**src/rtl/calc_entry_seq.sv**
```systemverilog
// calc_entry_seq
//   Operand-entry front end for the hex calculator. Two bouncy active-low
//   pushbuttons (enter, clear) are synchronized and debounced. Successive
//   enter presses capture operand A, operand B and the operation from the
//   value switches. The completed request is then offered to the datapath
//   through a valid/ready handshake.
//
// Ports
//   clk       : system clock, rising edge
//   rst_n     : asynchronous active-low reset
//   sw        : value switches (quasi-static, sampled only on capture edges)
//   enter_n   : enter pushbutton, active-low, asynchronous
//   clear_n   : clear pushbutton, active-low, asynchronous
//   a_val     : captured operand A
//   b_val     : captured operand B
//   op        : captured operation (00 add, 01 sub, 10 mul, 11 div)
//   op_valid  : request valid (high in ISSUE)
//   op_ready  : request accepted by the datapath
//   stage     : one-hot entry step (001 A, 010 B, 100 op, 000 otherwise)
module calc_entry_seq #(
  parameter int DEBOUNCE_CYCLES = 500000,
  parameter int CNT_W           = 19
) (
  input  logic       clk,
  input  logic       rst_n,
  input  logic [3:0] sw,
  input  logic       enter_n,
  input  logic       clear_n,
  output logic [3:0] a_val,
  output logic [3:0] b_val,
  output logic [1:0] op,
  output logic       op_valid,
  input  logic       op_ready,
  output logic [2:0] stage
);

  localparam logic [CNT_W-1:0] CNT_MAX = CNT_W'(DEBOUNCE_CYCLES - 1);
  localparam logic [CNT_W-1:0] CNT_ONE = CNT_W'(1);

  typedef enum logic [2:0] {
    GET_A  = 3'd0,
    GET_B  = 3'd1,
    GET_OP = 3'd2,
    ISSUE  = 3'd3,
    SHOW   = 3'd4
  } state_t;

  // Key index 0 = enter, 1 = clear.
  logic [1:0]       key_n;
  logic [1:0]       sync1_q, sync2_q;
  logic [1:0]       stable_q, stable_d;
  logic [1:0]       prev_q;
  logic [1:0]       press_q, press_d;
  logic [CNT_W-1:0] cnt_q [2];
  logic [CNT_W-1:0] cnt_d [2];

  logic enter_p, clear_p;

  state_t     state_q, state_d;
  logic [3:0] a_q, a_d;
  logic [3:0] b_q, b_d;
  logic [1:0] op_q, op_d;

  assign key_n = {clear_n, enter_n};

  // Debounce: the counter runs only while the synchronized level disagrees
  // with the accepted level, and the new level is accepted once it has
  // disagreed for DEBOUNCE_CYCLES consecutive edges.
  always_comb begin
    stable_d = stable_q;
    for (int k = 0; k < 2; k++) begin
      cnt_d[k] = '0;
      if (sync2_q[k] != stable_q[k]) begin
        if (cnt_q[k] == CNT_MAX) begin
          stable_d[k] = sync2_q[k];
        end else begin
          cnt_d[k] = cnt_q[k] + CNT_ONE;
        end
      end
    end
  end

  // Registered press pulse: accepted level went 1 -> 0 on the previous edge.
  assign press_d = prev_q & ~stable_q;

  always_ff @(posedge clk or negedge rst_n) begin
    if (!rst_n) begin
      sync1_q  <= 2'b11;
      sync2_q  <= 2'b11;
      stable_q <= 2'b11;
      prev_q   <= 2'b11;
      press_q  <= 2'b00;
      for (int k = 0; k < 2; k++) begin
        cnt_q[k] <= '0;
      end
    end else begin
      sync1_q  <= key_n;
      sync2_q  <= sync1_q;
      stable_q <= stable_d;
      prev_q   <= stable_q;
      press_q  <= press_d;
      for (int k = 0; k < 2; k++) begin
        cnt_q[k] <= cnt_d[k];
      end
    end
  end

  assign enter_p = press_q[0];
  assign clear_p = press_q[1];

  // Entry FSM. Clear is checked first so it wins over a coincident enter.
  always_comb begin
    state_d = state_q;
    a_d     = a_q;
    b_d     = b_q;
    op_d    = op_q;
    if (clear_p) begin
      state_d = GET_A;
      a_d     = '0;
      b_d     = '0;
      op_d    = '0;
    end else begin
      case (state_q)
        GET_A: begin
          if (enter_p) begin
            a_d     = sw;
            state_d = GET_B;
          end
        end
        GET_B: begin
          if (enter_p) begin
            b_d     = sw;
            state_d = GET_OP;
          end
        end
        GET_OP: begin
          if (enter_p) begin
            op_d    = sw[1:0];
            state_d = ISSUE;
          end
        end
        ISSUE: begin
          if (op_ready) begin
            state_d = SHOW;
          end
        end
        SHOW: begin
          // Operands stay on display; the next A is taken on the following press.
          if (enter_p) begin
            state_d = GET_A;
          end
        end
        default: state_d = GET_A;
      endcase
    end
  end

  always_ff @(posedge clk or negedge rst_n) begin
    if (!rst_n) begin
      state_q <= GET_A;
      a_q     <= '0;
      b_q     <= '0;
      op_q    <= '0;
    end else begin
      state_q <= state_d;
      a_q     <= a_d;
      b_q     <= b_d;
      op_q    <= op_d;
    end
  end

  // Outputs decoded from registered state only.
  always_comb begin
    stage = 3'b000;
    case (state_q)
      GET_A:   stage = 3'b001;
      GET_B:   stage = 3'b010;
      GET_OP:  stage = 3'b100;
      default: stage = 3'b000;
    endcase
  end

  assign op_valid = (state_q == ISSUE);
  assign a_val    = a_q;
  assign b_val    = b_q;
  assign op       = op_q;

endmodule

```
**config.mk**
```make
export PLATFORM = ihp-sg13g2
export DESIGN_NAME = calc_entry_seq
export DESIGN_NICKNAME = d
export VERILOG_FILES = /design/src/rtl/calc_entry_seq.sv
export SDC_FILE = /design/constraint.sdc
export NUM_CORES = 1
export LEC_CHECK = 0
export BUFFER_PORTS_ARGS = -buffer_cell sg13g2_buf_2
export CORE_MARGIN = 22
export CORE_UTILIZATION = 40
export CTS_BUF_LIST = sg13g2_buf_4
export DETAILED_ROUTE_END_ITERATION = 16
export RECOVER_POWER = 100
export SYNTH_ARGS = -nofsm -noshare
export SYNTH_HDL_FRONTEND = slang
export SYNTH_SLANG_ARGS = --single-unit
export TNS_END_PERCENT = 30
```
**constraint.sdc**
```tcl
create_clock -name clk -period 1.7 [get_ports clk]
set_clock_uncertainty 0.05 [all_clocks]
set_input_delay 0.255 -clock clk [delete_from_list [all_inputs] [get_ports clk]]
set_output_delay 0.255 -clock clk [all_outputs]
set_load 0.05 [all_outputs]
```
# Word-level counts from Yosys, hierarchy flattened
# Cells that the tools add are included.
[word_totals]
mem_count = 0
regBits = 61
in_bits = 9
rom_bits = 0
ramBits = 0
word_cells = 60
latchBits = 0
[classes]
addsub = 2
eq_ne = 13
shifts = 0
n_mul = 0
n_mux = 20
n_lt_le_gt_ge = 0
div_mod_pow = 0
reduce_logical = 11
bitwise = 2
[op_table]
columns = ["op", "count"]
rows = [
  ["two-way mux 19 bit", 4],
  ["adder 19 x 1 -> 19 bit (second input constant)", 2],
  ["== test 19 bit (second input constant)", 2],
  ["two-way mux 4 bit", 5],
  ["two-way mux 3 bit", 6],
  ["case mux 3 bit (5 select lines)", 1],
  ["inequality test 3 bit (second input constant)", 4],
  ["AND reduction 2 bit", 5],
  ["case mux 3 bit (3 select lines)", 1],
  ["nonzero test 2 bit", 4],
  ["== test 3 x 2 -> 1 bit (second input constant)", 2],
  ["two-way mux 2 bit", 3],
  ["AND reduction 5 bit", 1],
  ["== test 3 x 1 -> 1 bit (second input constant)", 1],
  ["== test 3 bit (second input constant)", 1],
  ["zero test 3 bit", 1],
  ["inequality test 3 x 1 -> 1 bit (second input constant)", 1],
  ["bitwise AND 2 bit", 1],
  ["inequality test 1 bit", 2],
  ["NOT 2 bit", 1],
]

# Logic depth before layout (Yosys ltp)
# Gate-level depths: netlist (run 1).
[depth]
word_depth = 3
depth_mapped = 5
depth_no_buf = 4

# Least setup slack after synthesis (run 1)
# Ideal clock, no wire load.
[synth_timing]
path_kind = "register to register"
start = "register cnt_q[24] (netlist name)"
end = "register cnt_q[36] (netlist name)"
path_slack_ns = 0.507
synth_period_minus_slack_ns = 1.193
t_arrival_ns = 1.005
required_ns = 1.511
stages_incl_launch_ff = 6
n_path_buf = 1
setup_time_ns = 0.139
cell_sequence = "dfrbpq_1 nand4_1 buf_1 nor4_1 mux2_1 nor4_1"
[synth_lines]
columns = ["item", "line_no", "text"]
rows = [
  ["start: declaration", "54", "logic [CNT_W-1:0] cnt_q [2];"],
  ["start signal: indexed assignment", "103", "cnt_q[k] <= cnt_d[k];"],
]

# Final worst setup path (run 1)
[layout_timing]
start = "register cnt_q[24] (netlist name)"
end = "register stable_q[0]"
[layout_via]
elab_chain_len = 2
[layout_rtl]
columns = ["item", "line_no", "text"]
rows = [
  ["== test 19 bit", "74", "if (cnt_q[k] == CNT_MAX) begin"],
  ["AND reduction 2 bit (no line)", "-", ""],
  ["end signal: assignment", "99", "stable_q <= stable_d;"],
  ["end: declaration", "51", "logic [1:0] stable_q, stable_d;"],
]
# Every way passes these cells.
# A chain may end at the register's enable or synchronous reset.

==> metrics.md, run 1 <==
| Metric | Value |
|---|---|
| Status | `finished, violations left` |
| Violated checks | `fanout limit` |
| Critical Path RT | `1.81 ns` |
| Worst IR Drop VDD | `6.83 mV` |
| Mapped Area | `5180 sq um` |
| Worst R2R Path Depth | `4` |
| Type of the worst setup path | `register to register` |
| CTS resizes | `0` |
| Die ar. | `24900 sq um` |
| Placed instance count | `301` |
| Vias | `2011` |
| HP Class | `input pin to register` |
| Post-DP HPWL | `5450 um` |
| I/O Buffers | `22` |
| Num Clock Sinks | `61` |
| Nets | `329` |
| Critical path startpoint category | `register` |
| Clock Power Share | `25.1%` |
| Setup crit end | `stable_q[0]` |
| TritonRoute pass-1 iters | `5` |
| Post-CTS Setup Bufs | `0` |
| Internal power | `2.35 mW` |
| Initial core utilization | `41.7%` |
| Final instance area | `5670 sq um` |
| Sequential area share after synthesis | `57.7%` |
| LEAKAGE | `440 nW` |
| Max cap viols | `0` |
| Placed instance area | `5440 sq um` |
| Filler cell count | `752` |
| Critical path cell sequence | `nor4_1 > nand4_1 > nor4_2 > mux2_1` |
| GP Congestion | `0.479` |
| Clk slew on worst S/H paths | `0.04 ns` |
| I/O pin count | `23` |
| CTS tree | `built` |
| Slowest stage cell, crit path | `nor4_2` |
| WP buf/inv | `0` |
| Pwr/cell area | `483 nW/um^2` |
| # rows | `29` |
| DRT iter0 DRCs | `59` |
| ANT cells | `0` |
| Worst-Skew Late Latency | `0.28 ns` |
| Fin. max-slew vios | `0` |
| R2r setup slk | `0.35 ns` |
| Sum Neg Setup Slack | `0 ns` |
| Final Setup Violations | `0` |
| Wire per inst | `22.8 um` |
| Min Tclk post-route | `1.35 ns` |
| Net load switching power | `0.392 mW` |
| Synth unique cells | `27` |
| Worst Tran Pin Value | `0.367 ns` |
| Setup WS pre-CTS | `0.385 ns` |
| Largest net degree at the start of global routing | `17` |
| Mapped Cells | `270` |
| Ratio of final minimum period to clock period | `79.4%` |
| CP max FO | `8` |
| Crit-path max cell delay | `0.35 ns` |
| Initial antenna violation count | `0` |
| Critical path launch point | `cnt_q[24]` |
| Setup WS post-layout | `0.350 ns` |
| Reg power frac | `71.8%` |
| Cts bufs inserted | `17` |
| CTS max path bufs | `2` |
| H-tree depth | `4` |
| Clock root buffer | `buf_4` |
| Total wire length | `7320 um` |
| DRC Markers | `0` |
| Tap cells | `0` |
| Max-fanout violation count | `1` |
| Ratio of cells with drive above 1 in the final layout | `8.41%` |
| R2R Path Start | `cnt_q[24]` |
| Die Wd | `158 um` |
| Number of global-route vias before repair | `2138` |
| Mapped Nets | `279` |
| Synth warnings | `1` |
| Grt total ovfl | `0` |
| Final Hold Violating Endpoints | `0` |
| Finished Core Util | `45.6%` |
| Switching share of power | `14.3%` |
| F_max | `741 MHz` |
| Fin cells | `321` |
| Most frequent cells in the layout | `dfrbpq_1 (61), nor2_1 (37), buf_1 (34)` |
| Area Overhead vs Synth | `9.43%` |
| Crit. path cell count | `4` |
| Mapped Avg Cell Area | `19.2 sq um` |
| Commonest non-fill, non-tap cell in the layout | `dfrbpq_1` |
| CP Capture Type | `register` |
| Combinational group share of total power | `3.2%` |
| Rel. slew slack | `85.3%` |
| Top delay family on crit path | `simple AND/OR/NAND/NOR gates` |
| Unrepaired setup endpoints after global routing | `no` |
| Chip Height | `158 um` |
| Core Region | `12400 sq um` |
| Hold buffers post-CTS | `0` |
| GRT Util Overall | `4.38%` |
| Antenna-violating nets left | `0` |
| WP data arrival | `1.45 ns` |
| Vias per cell | `6.26` |
| Yosys reg bits | `61` |
| R2r endpoint | `stable_q[0]` |
| First-pass GRT wire length | `12100 um` |
## cell type report
class                      count  area [sq um]  share of cell area [%]
clock buffer                  17           247                    4.35
timing repair buffer          41           310                    5.48
multi-input combinational    189          2050                    36.2
clock inverter                 3          16.3                   0.288
sequential                    61          2990                    52.7
inverter                      10          54.4                   0.961
## flip-flops by register name, indices dropped and copies added, names as in the netlist
name and flops:
cnt_q 38, press_q 2, sync2_q 2, b_val 4
op 2, stable_q 2, sync1_q 2, prev_q 2
a_val 4, state_q 3
## power groups by stage
stage	Combinational, mW	Sequential [mW]	Clock, mW
floorplan	0.0266	2.00	0
global placement	0.0910	1.99	0
detailed placement	0.0920	1.99	0
CTS	0.0926	1.97	0.708
global route	0.0960	1.97	0.768
finish	0.0864	1.97	0.687
## cells in the mapped netlist
cell type | count | share of area, %
and2_1 | 2 | 0.35
nor3_1 | 13 | 2.3
nor4_1 | 13 | 2.7
nand2_2 | 1 | 0.21
mux2_1 | 14 | 4.9
a22oi_1 | 1 | 0.21
xnor2_1 | 22 | 6.2
o21ai_1 | 5 | 0.88
nand2_1 | 12 | 1.7
dfrbpq_1 | 61 | 58
or4_1 | 2 | 0.56
nor2_1 | 37 | 5.2
or3_1 | 1 | 0.25
nand4_1 | 15 | 3.2
and4_2 | 1 | 0.32
nand3b_1 | 3 | 0.74
nor2b_1 | 15 | 2.6
nand2b_1 | 1 | 0.18
xor2_1 | 11 | 3.1
nor4_2 | 2 | 0.84
buf_2 | 1 | 0.18
inv_1 | 10 | 1.1
buf_1 | 9 | 1.3
and3_1 | 3 | 0.74
a21oi_1 | 6 | 1.1
nand3_1 | 8 | 1.4
and4_1 | 1 | 0.28
## stage by stage
step / power (mW) / hold slack [ns]
floorplan: 2.03 / 0.134
CTS: 2.77 / 0.0290
global placement: 2.08 / 0.137
detailed placement: 2.08 / 0.136
global route: 2.83 / 0.0108
finish: 2.74 / 0.0409
## routing by layer
metal,track usage [%],vias to the layer above,wire length [um]
Metal2,10.5,912,3790
Metal4,0,0,51
Metal1,-,1088,-
Metal3,7.40,11,3480
Metal5,0,-,0
## how the worst min path moves through the flow
stage	start	end	slack (ns)	cells after the start
2_1_floorplan	sync1_q[0]	sync2_q[0]	0.13	0
3_3_place_gp	sync1_q[0]	sync2_q[0]	0.14	0
3_5_place_dp	sync1_q[0]	sync2_q[0]	0.14	0
4_1_cts	clear_n	sync1_q[1]	0.03	2
5_1_grt	clear_n	sync1_q[1]	0.01	2
6_report	clear_n	sync1_q[1]	0.04	2
## cell families (layout without fill, tap and decap cells)
logic type	after synthesis	in the layout	share of synthesized area (%)
flip-flops	61	61	57.7
buffers and inverters	20	71	2.49
multiplexers	14	14	4.91
AO/OA/AOI/OAI	12	12	2.14
AND/OR/NAND/NOR	130	130	23.5
XOR/XNOR	33	33	9.25
Power figures use the tool's default switching activity.
==> run 2, diff against run 1 <==
Clock period 1.7 ns to 1.3 ns, I/O delays scaled along.
==> run 2 against run 1 <==
Net effect: the flow still finishes with violations (fanout limit); maximum frequency up 13%; worst hold slack better by 0.029 ns; largest power group unchanged; critical endpoint is now cnt_q[36]; core utilization up 1.7 points; via count up 3.7%; flip-flop and latch count unchanged.
==> metrics.md, run 2 (synthesized netlist as in run 1, its figures left out) <==
| Metric | Value |
|---|---|
| Min Tclk post-route | `1.19 ns (was 1.35 ns)` |
| CP Capture Type | `register (unchanged)` |
| F_max | `837 MHz (was 741 MHz)` |
| Fin. max-slew vios | `0 (unchanged)` |
| Status | `finished, violations left (unchanged)` |
| Setup WS pre-CTS | `0.0310 ns (was 0.385 ns)` |
| I/O pin count | `23 (unchanged)` |
| Clock root buffer | `buf_4 (unchanged)` |
| H-tree depth | `4 (unchanged)` |
| Total wire length | `7380 um (was 7320 um)` |
| Critical Path RT | `1.40 ns (was 1.81 ns)` |
| TritonRoute pass-1 iters | `4 (was 5)` |
| Crit-path max cell delay | `0.24 ns (was 0.35 ns)` |
| Most frequent cells in the layout | `dfrbpq_1 (61), buf_1 (46), nor2_1 (37) (was dfrbpq_1 (61), nor2_1 (37), buf_1 (34))` |
| Commonest non-fill, non-tap cell in the layout | `dfrbpq_1 (unchanged)` |
| Fin cells | `339 (was 321)` |
| Net load switching power | `0.501 mW (was 0.392 mW)` |
| Max reg flops | `38 (unchanged)` |
| Clock Power Share | `24.8% (was 25.1%)` |
| Core Region | `12400 sq um (unchanged)` |
| Max cap viols | `0 (unchanged)` |
| Type of the worst setup path | `register to register (unchanged)` |
| Post-DP HPWL | `5620 um (was 5450 um)` |
| ANT cells | `0 (unchanged)` |
| HP Class | `input pin to register (unchanged)` |
| Number of global-route vias before repair | `2156 (was 2138)` |
| DRT iter0 DRCs | `131 (was 59)` |
| CP max FO | `6 (was 8)` |
| Worst IR Drop VDD | `4.32 mV (was 6.83 mV)` |
| Unrepaired setup endpoints after global routing | `yes (was no)` |
| GRT Util Overall | `4.45% (was 4.38%)` |
| Final Setup Violations | `0 (unchanged)` |
| Max-fanout violation count | `1 (unchanged)` |
| Die ar. | `24900 sq um (unchanged)` |
| Rel. slew slack | `89.3% (was 85.3%)` |
| Switching share of power | `14.0% (was 14.3%)` |
| Num Clock Sinks | `61 (unchanged)` |
| CTS max path bufs | `2 (unchanged)` |
| LEAKAGE | `433 nW (was 440 nW)` |
| Setup WS post-layout | `0.105 ns (was 0.350 ns)` |
| Wire per inst | `21.8 um (was 22.8 um)` |
| Initial antenna violation count | `0 (unchanged)` |
| Metal4 Routed Length | `70 um (was 51 um)` |
| Pwr/cell area | `609 nW/um^2 (was 483 nW/um^2)` |
| GP Congestion | `0.478 (was 0.479)` |
| Critical path startpoint category | `register (unchanged)` |
| Reg with most FFs | `cnt_q (unchanged)` |
| Final Hold Violating Endpoints | `0 (unchanged)` |
| Reg power frac | `71.9% (was 71.8%)` |
| Nets | `347 (was 329)` |
| DRC Markers | `0 (unchanged)` |
| WL Metal3 | `3400 um (was 3480 um)` |
| Clk slew on worst S/H paths | `0.04 ns (about the same)` |
| Ratio of cells with drive above 1 in the final layout | `10.3% (was 8.41%)` |
| Area Overhead vs Synth | `13.4% (was 9.43%)` |
| Die Wd | `158 um (unchanged)` |
| Placed instance count | `316 (was 301)` |
| CTS tree | `built (unchanged)` |
| I/O Buffers | `22 (unchanged)` |
| Combinational group share of total power | `3.3% (was 3.2%)` |
| Tap cells | `0 (unchanged)` |
| Critical path cell sequence | `and4_1 > nand2_2 > nor4_2 > buf_1 > nor4_1 (was nor4_1 > nand4_1 > nor4_2 > mux2_1)` |
| Ratio of final minimum period to clock period | `91.9% (was 79.4%)` |
| # rows | `29 (unchanged)` |
| Largest net degree at the start of global routing | `17 (unchanged)` |
| Worst Tran Pin Value | `0.269 ns (was 0.367 ns)` |
| First-pass GRT wire length | `12400 um (was 12100 um)` |
| Slowest stage cell, crit path | `dfrbpq_1 (was nor4_2)` |
| Chip Height | `158 um (unchanged)` |
| Cts bufs inserted | `17 (unchanged)` |
| Filler cell count | `718 (was 752)` |
| Worst-Skew Late Latency | `0.27 ns (was 0.28 ns)` |
| Violated checks | `fanout limit (unchanged)` |
| Initial core utilization | `41.7% (unchanged)` |
| Vias | `2085 (was 2011)` |
| Grt total ovfl | `0 (unchanged)` |
| Antenna-violating nets left | `0 (unchanged)` |
| Vias per cell | `6.15 (was 6.26)` |
| WP data arrival | `1.29 ns (was 1.45 ns)` |
| Internal power | `3.07 mW (was 2.35 mW)` |
| DRT Metal2 WL | `3910 um (was 3790 um)` |
run 2: changes by cell type in the layout (fill, tap and decap cells not counted), sizes merged:
| cell | change |
|---|---|
| buf | +16 |
| dlygate4sd3 | +2 |
run 2: metrics by stage:
step	setup TNS [ns]	total power [mW]	area, sq um	util [%]	hold slack, ns
detailed placement	0	2.72	5580	44.9	0.136
global route	-0.00692	3.68	5870	47.3	0.0523
floorplan	0	2.66	5180	-	0.134
finish	0	3.58	5870	47.3	0.0700
CTS	0	3.61	5870	47.3	0.0604
global placement	0	2.72	5580	44.9	0.136
run 2: per-layer routing:
layer / up-vias / track usage, % / part of all wire (%)
Metal1: 1124 / - / -
Metal3: 14 / 6.90 / 46
Metal5: - / 0 / 0
Metal2: 947 / 11.5 / 53
Metal4: 0 / 0 / 0.95
run 2: layout make-up:
| cell class | instances | area, sq um | area share [%] |
|---|---|---|---|
| clock buffer | 17 | 247 | 4.20 |
| clock inverter | 3 | 16.3 | 0.278 |
| inverter | 10 | 54.4 | 0.927 |
| multi-input combinational | 189 | 2100 | 35.7 |
| sequential | 61 | 2990 | 50.9 |
| timing repair buffer | 59 | 472 | 8.03 |
run 2: repair_timing:
item	4_1_cts	5_1_grt
gates resized for setup	0	4
endpoints found under the setup margin	0	7
hold endpoints to repair	2	0
setup buffers	0	1
hold buffers	2	0
run 2: final timing paths:
path / slack (ns) / end / start / cells past startpoint
setup / recovery: 0.11 / cnt_q[36] / cnt_q[19] / 5
hold / removal: 0.07 / state_q[2] / op_ready / 3
setup reg to reg: 0.11 / cnt_q[36] / cnt_q[19] / 5
hold reg to reg: 0.14 / sync2_q[0] / sync1_q[0] / 0
max in group asynchronous: 0.50 / cnt_q[16] / rst_n / 3
min in group asynchronous: 0.19 / cnt_q[25] / rst_n / 1
run 2: power groups by stage:
stage          Combinational [mW]  Sequential, mW  Clock, mW
6_report                    0.120            2.57      0.886
4_1_cts                     0.130            2.57      0.911
2_1_floorplan              0.0347            2.62          0
3_5_place_dp                0.126            2.60          0
5_1_grt                     0.132            2.57      0.981
3_3_place_gp                0.125            2.60          0
run 2: critical path, delay by kind of cell (launching register included):
kind | cells | cell delay [ns]
buffers and inverters | 1 | 0.17
DFF | 1 | 0.24
and+or+nand+nor | 4 | 0.62
==> run 3, diff against run 2 <==
Clock period 1.3 ns to 1.1 ns, I/O delays scaled along.
==> run 3 against run 2 <==
Net effect: the run ends with fanout limit, setup timing unresolved; wire length is 12% higher; maximum frequency is 7.2% higher; clock power is 21% higher; critical endpoint is now cnt_q[17]; critical path type unchanged; power is 19% higher; highest routed layer unchanged; core utilization is 3.6 points higher.
==> metrics.md, run 3 (synthesized netlist as in run 1, its figures left out) <==
| Metric | Value |
|---|---|
| Status | `finished, violations left (unchanged)` |
| Violated checks | `fanout limit, setup timing (was fanout limit)` |
| Sum Neg Setup Slack | `-0.0232 ns (was 0 ns)` |
| Num Clock Sinks | `61 (unchanged)` |
| I/O Buffers | `22 (unchanged)` |
| Critical path startpoint category | `register (unchanged)` |
| Clock root buffer | `buf_4 (unchanged)` |
| Net load switching power | `0.619 mW (was 0.501 mW)` |
| Worst Tran Pin Value | `0.267 ns (was 0.269 ns)` |
| Final Setup Violations | `2 (was 0)` |
| Critical Path RT | `1.20 ns (was 1.40 ns)` |
| First-pass GRT wire length | `13000 um (was 12400 um)` |
| Area Overhead vs Synth | `22.1% (was 13.4%)` |
| DRT iter0 DRCs | `92 (was 131)` |
| H-tree depth | `4 (unchanged)` |
| Max reg flops | `38 (unchanged)` |
| Filler cell count | `700 (was 718)` |
| Total wire length | `8260 um (was 7380 um)` |
| Clock Power Share | `25.0% (was 24.8%)` |
| # rows | `29 (unchanged)` |
| WL Metal3 | `3660 um (was 3400 um)` |
| Internal power | `3.65 mW (was 3.07 mW)` |
| Worst-Skew Late Latency | `0.27 ns (about the same)` |
| Nets | `386 (was 347)` |
| Ratio of cells with drive above 1 in the final layout | `18.5% (was 10.3%)` |
| Commonest non-fill, non-tap cell in the layout | `buf_1 (was dfrbpq_1)` |
| TritonRoute pass-1 iters | `4 (unchanged)` |
| Grt total ovfl | `0 (unchanged)` |
| Pwr/cell area | `675 nW/um^2 (was 609 nW/um^2)` |
| CP Capture Type | `register (unchanged)` |
| DRT Metal2 WL | `4440 um (was 3910 um)` |
| Chip Height | `158 um (unchanged)` |
| Setup WS post-layout | `-0.0149 ns (was 0.105 ns)` |
| Final instance area | `6320 sq um (was 5870 sq um)` |
| Hold Startpoint | `op_ready (unchanged)` |
| Max-fanout violation count | `1 (unchanged)` |
| Wire per inst | `21.8 um (about the same)` |
| GP Congestion | `0.468 (was 0.478)` |
| I/O pin count | `23 (unchanged)` |
| Crit-path max cell delay | `0.25 ns (was 0.24 ns)` |
| GRT Util Overall | `4.69% (was 4.45%)` |
| Tap cells | `0 (unchanged)` |
| DRC Markers | `0 (unchanged)` |
| CTS max path bufs | `2 (unchanged)` |
| Ratio of final minimum period to clock period | `101% (was 91.9%)` |
| ANT cells | `0 (unchanged)` |
| R2R Path Start | `cnt_q[5] (was cnt_q[19])` |
| CP max FO | `3 (was 6)` |
| Critical path cell sequence | `nand4_1 > buf_2 > or4_1 > or3_1 > a21oi_1 (was and4_1 > nand2_2 > nor4_2 > buf_1 > nor4_1)` |
| Final Hold Violating Endpoints | `0 (unchanged)` |
| Type of the worst setup path | `register to register (unchanged)` |
| LEAKAGE | `409 nW (was 433 nW)` |
| F_max | `897 MHz (was 837 MHz)` |
| Initial core utilization | `41.7% (unchanged)` |
| Reg power frac | `71.2% (was 71.9%)` |
| WP data arrival | `1.21 ns (was 1.29 ns)` |
| Switching share of power | `14.5% (was 14.0%)` |
| Die Wd | `158 um (unchanged)` |
| Fin. max-slew vios | `0 (unchanged)` |
| Vias | `2213 (was 2085)` |
| Slowest stage cell, crit path | `or4_1 (was dfrbpq_1)` |
| Antenna-violating nets left | `0 (unchanged)` |
| Cts bufs inserted | `17 (unchanged)` |
| Worst IR Drop VDD | `7.75 mV (was 4.32 mV)` |
| Die ar. | `24900 sq um (unchanged)` |
| Post-DP HPWL | `6000 um (was 5620 um)` |
| Min Tclk post-route | `1.11 ns (was 1.19 ns)` |
| Clk slew on worst S/H paths | `0.04 ns (about the same)` |
| Metal4 Routed Length | `149 um (was 70 um)` |
| Reg with most FFs | `cnt_q (unchanged)` |
| Unrepaired setup endpoints after global routing | `yes (unchanged)` |
| Initial antenna violation count | `0 (unchanged)` |
| Core Region | `12400 sq um (unchanged)` |
| Combinational group share of total power | `3.8% (was 3.3%)` |
| Number of global-route vias before repair | `2276 (was 2156)` |
| Largest net degree at the start of global routing | `17 (unchanged)` |
| CTS tree | `built (unchanged)` |
| Placed instance area | `5810 sq um (was 5580 sq um)` |
| Rel. slew slack | `89.3% (about the same)` |
| Critical path launch point | `cnt_q[5] (was cnt_q[19])` |
| Max cap viols | `0 (unchanged)` |
| HP Class | `input pin to register (unchanged)` |
| Vias per cell | `5.85 (was 6.15)` |
| Most frequent cells in the layout | `buf_1 (73), dfrbpq_1 (48), nor2_1 (36) (was dfrbpq_1 (61), buf_1 (46), nor2_1 (37))` |
==> run 3: cell count changes in the layout (fill, tap and decap cells not counted), sizes merged <==
cell and delta:
buf +39
==> run 3: final cells by class <==
type                       count  area [sq um]  area share (%)
timing repair buffer          98           813            12.9
multi-input combinational    189          2180            34.5
clock inverter                 3          16.3           0.258
sequential                    61          3010            47.6
clock buffer                  17           247            3.90
inverter                      10          54.4           0.861
==> run 3: critical path: cells and delay by family (launching register included) <==
kind	cells	cell delay (ns)
AND/OR/NAND/NOR	3	0.55
AO/OA/AOI/OAI	1	0.07
flip-flops	1	0.20
buffers and inverters	1	0.12
==> run 3: power groups by stage <==
stage	clock network, mW	registers (mW)	logic (mW)
after floorplan	0	3.10	0.0410
after global placement	0	3.06	0.164
after detailed placement	0	3.07	0.166
after CTS	1.10	3.03	0.172
after global routing	1.17	3.04	0.177
final	1.07	3.04	0.160
==> run 3: final timing paths <==
check | end | slack, ns | depth (start not counted)
hold reg to reg | sync2_q[1] | 0.15 | 0
min in group asynchronous | cnt_q[16] | 0.17 | 1
setup reg to reg | cnt_q[17] | -0.01 | 5
setup / recovery | cnt_q[17] | -0.01 | 5
max in group asynchronous | cnt_q[23] | 0.30 | 3
hold / removal | state_q[2] | 0.03 | 3
==> run 3: metrics by stage <==
stage | setup WS, ns | hold slack [ns] | power [mW] | instances | utilization (%)
CTS | -0.0251 | 0.0216 | 4.30 | 367 | 49.6
floorplan | 0.00290 | 0.134 | 3.14 | 270 | -
global route | -0.0891 | 0.0204 | 4.39 | 378 | 50.9
detailed placement | -0.0796 | 0.139 | 3.23 | 344 | 46.8
global placement | -0.0279 | 0.136 | 3.23 | 344 | 46.8
finish | -0.0149 | 0.0327 | 4.27 | 378 | 50.9
==> run 3: what timing repair did <==
action / CTS / global route
endpoints found under the hold margin: 2 / 0
hold buffers: 2 / 0
gates resized for setup: 9 / 26
pin swaps: 2 / 12
cloned: 0 / 0
setup endpoints to repair: 12 / 22
setup buffers: 1 / 11
==> run 3: routing by layer <==
layer	GRT usage, %	vias to the layer above	share of wire (%)
Metal1	-	1198	-
Metal5	0	-	0
Metal3	7.70	23	44
Metal2	11.5	992	54
Metal4	0	0	1.8
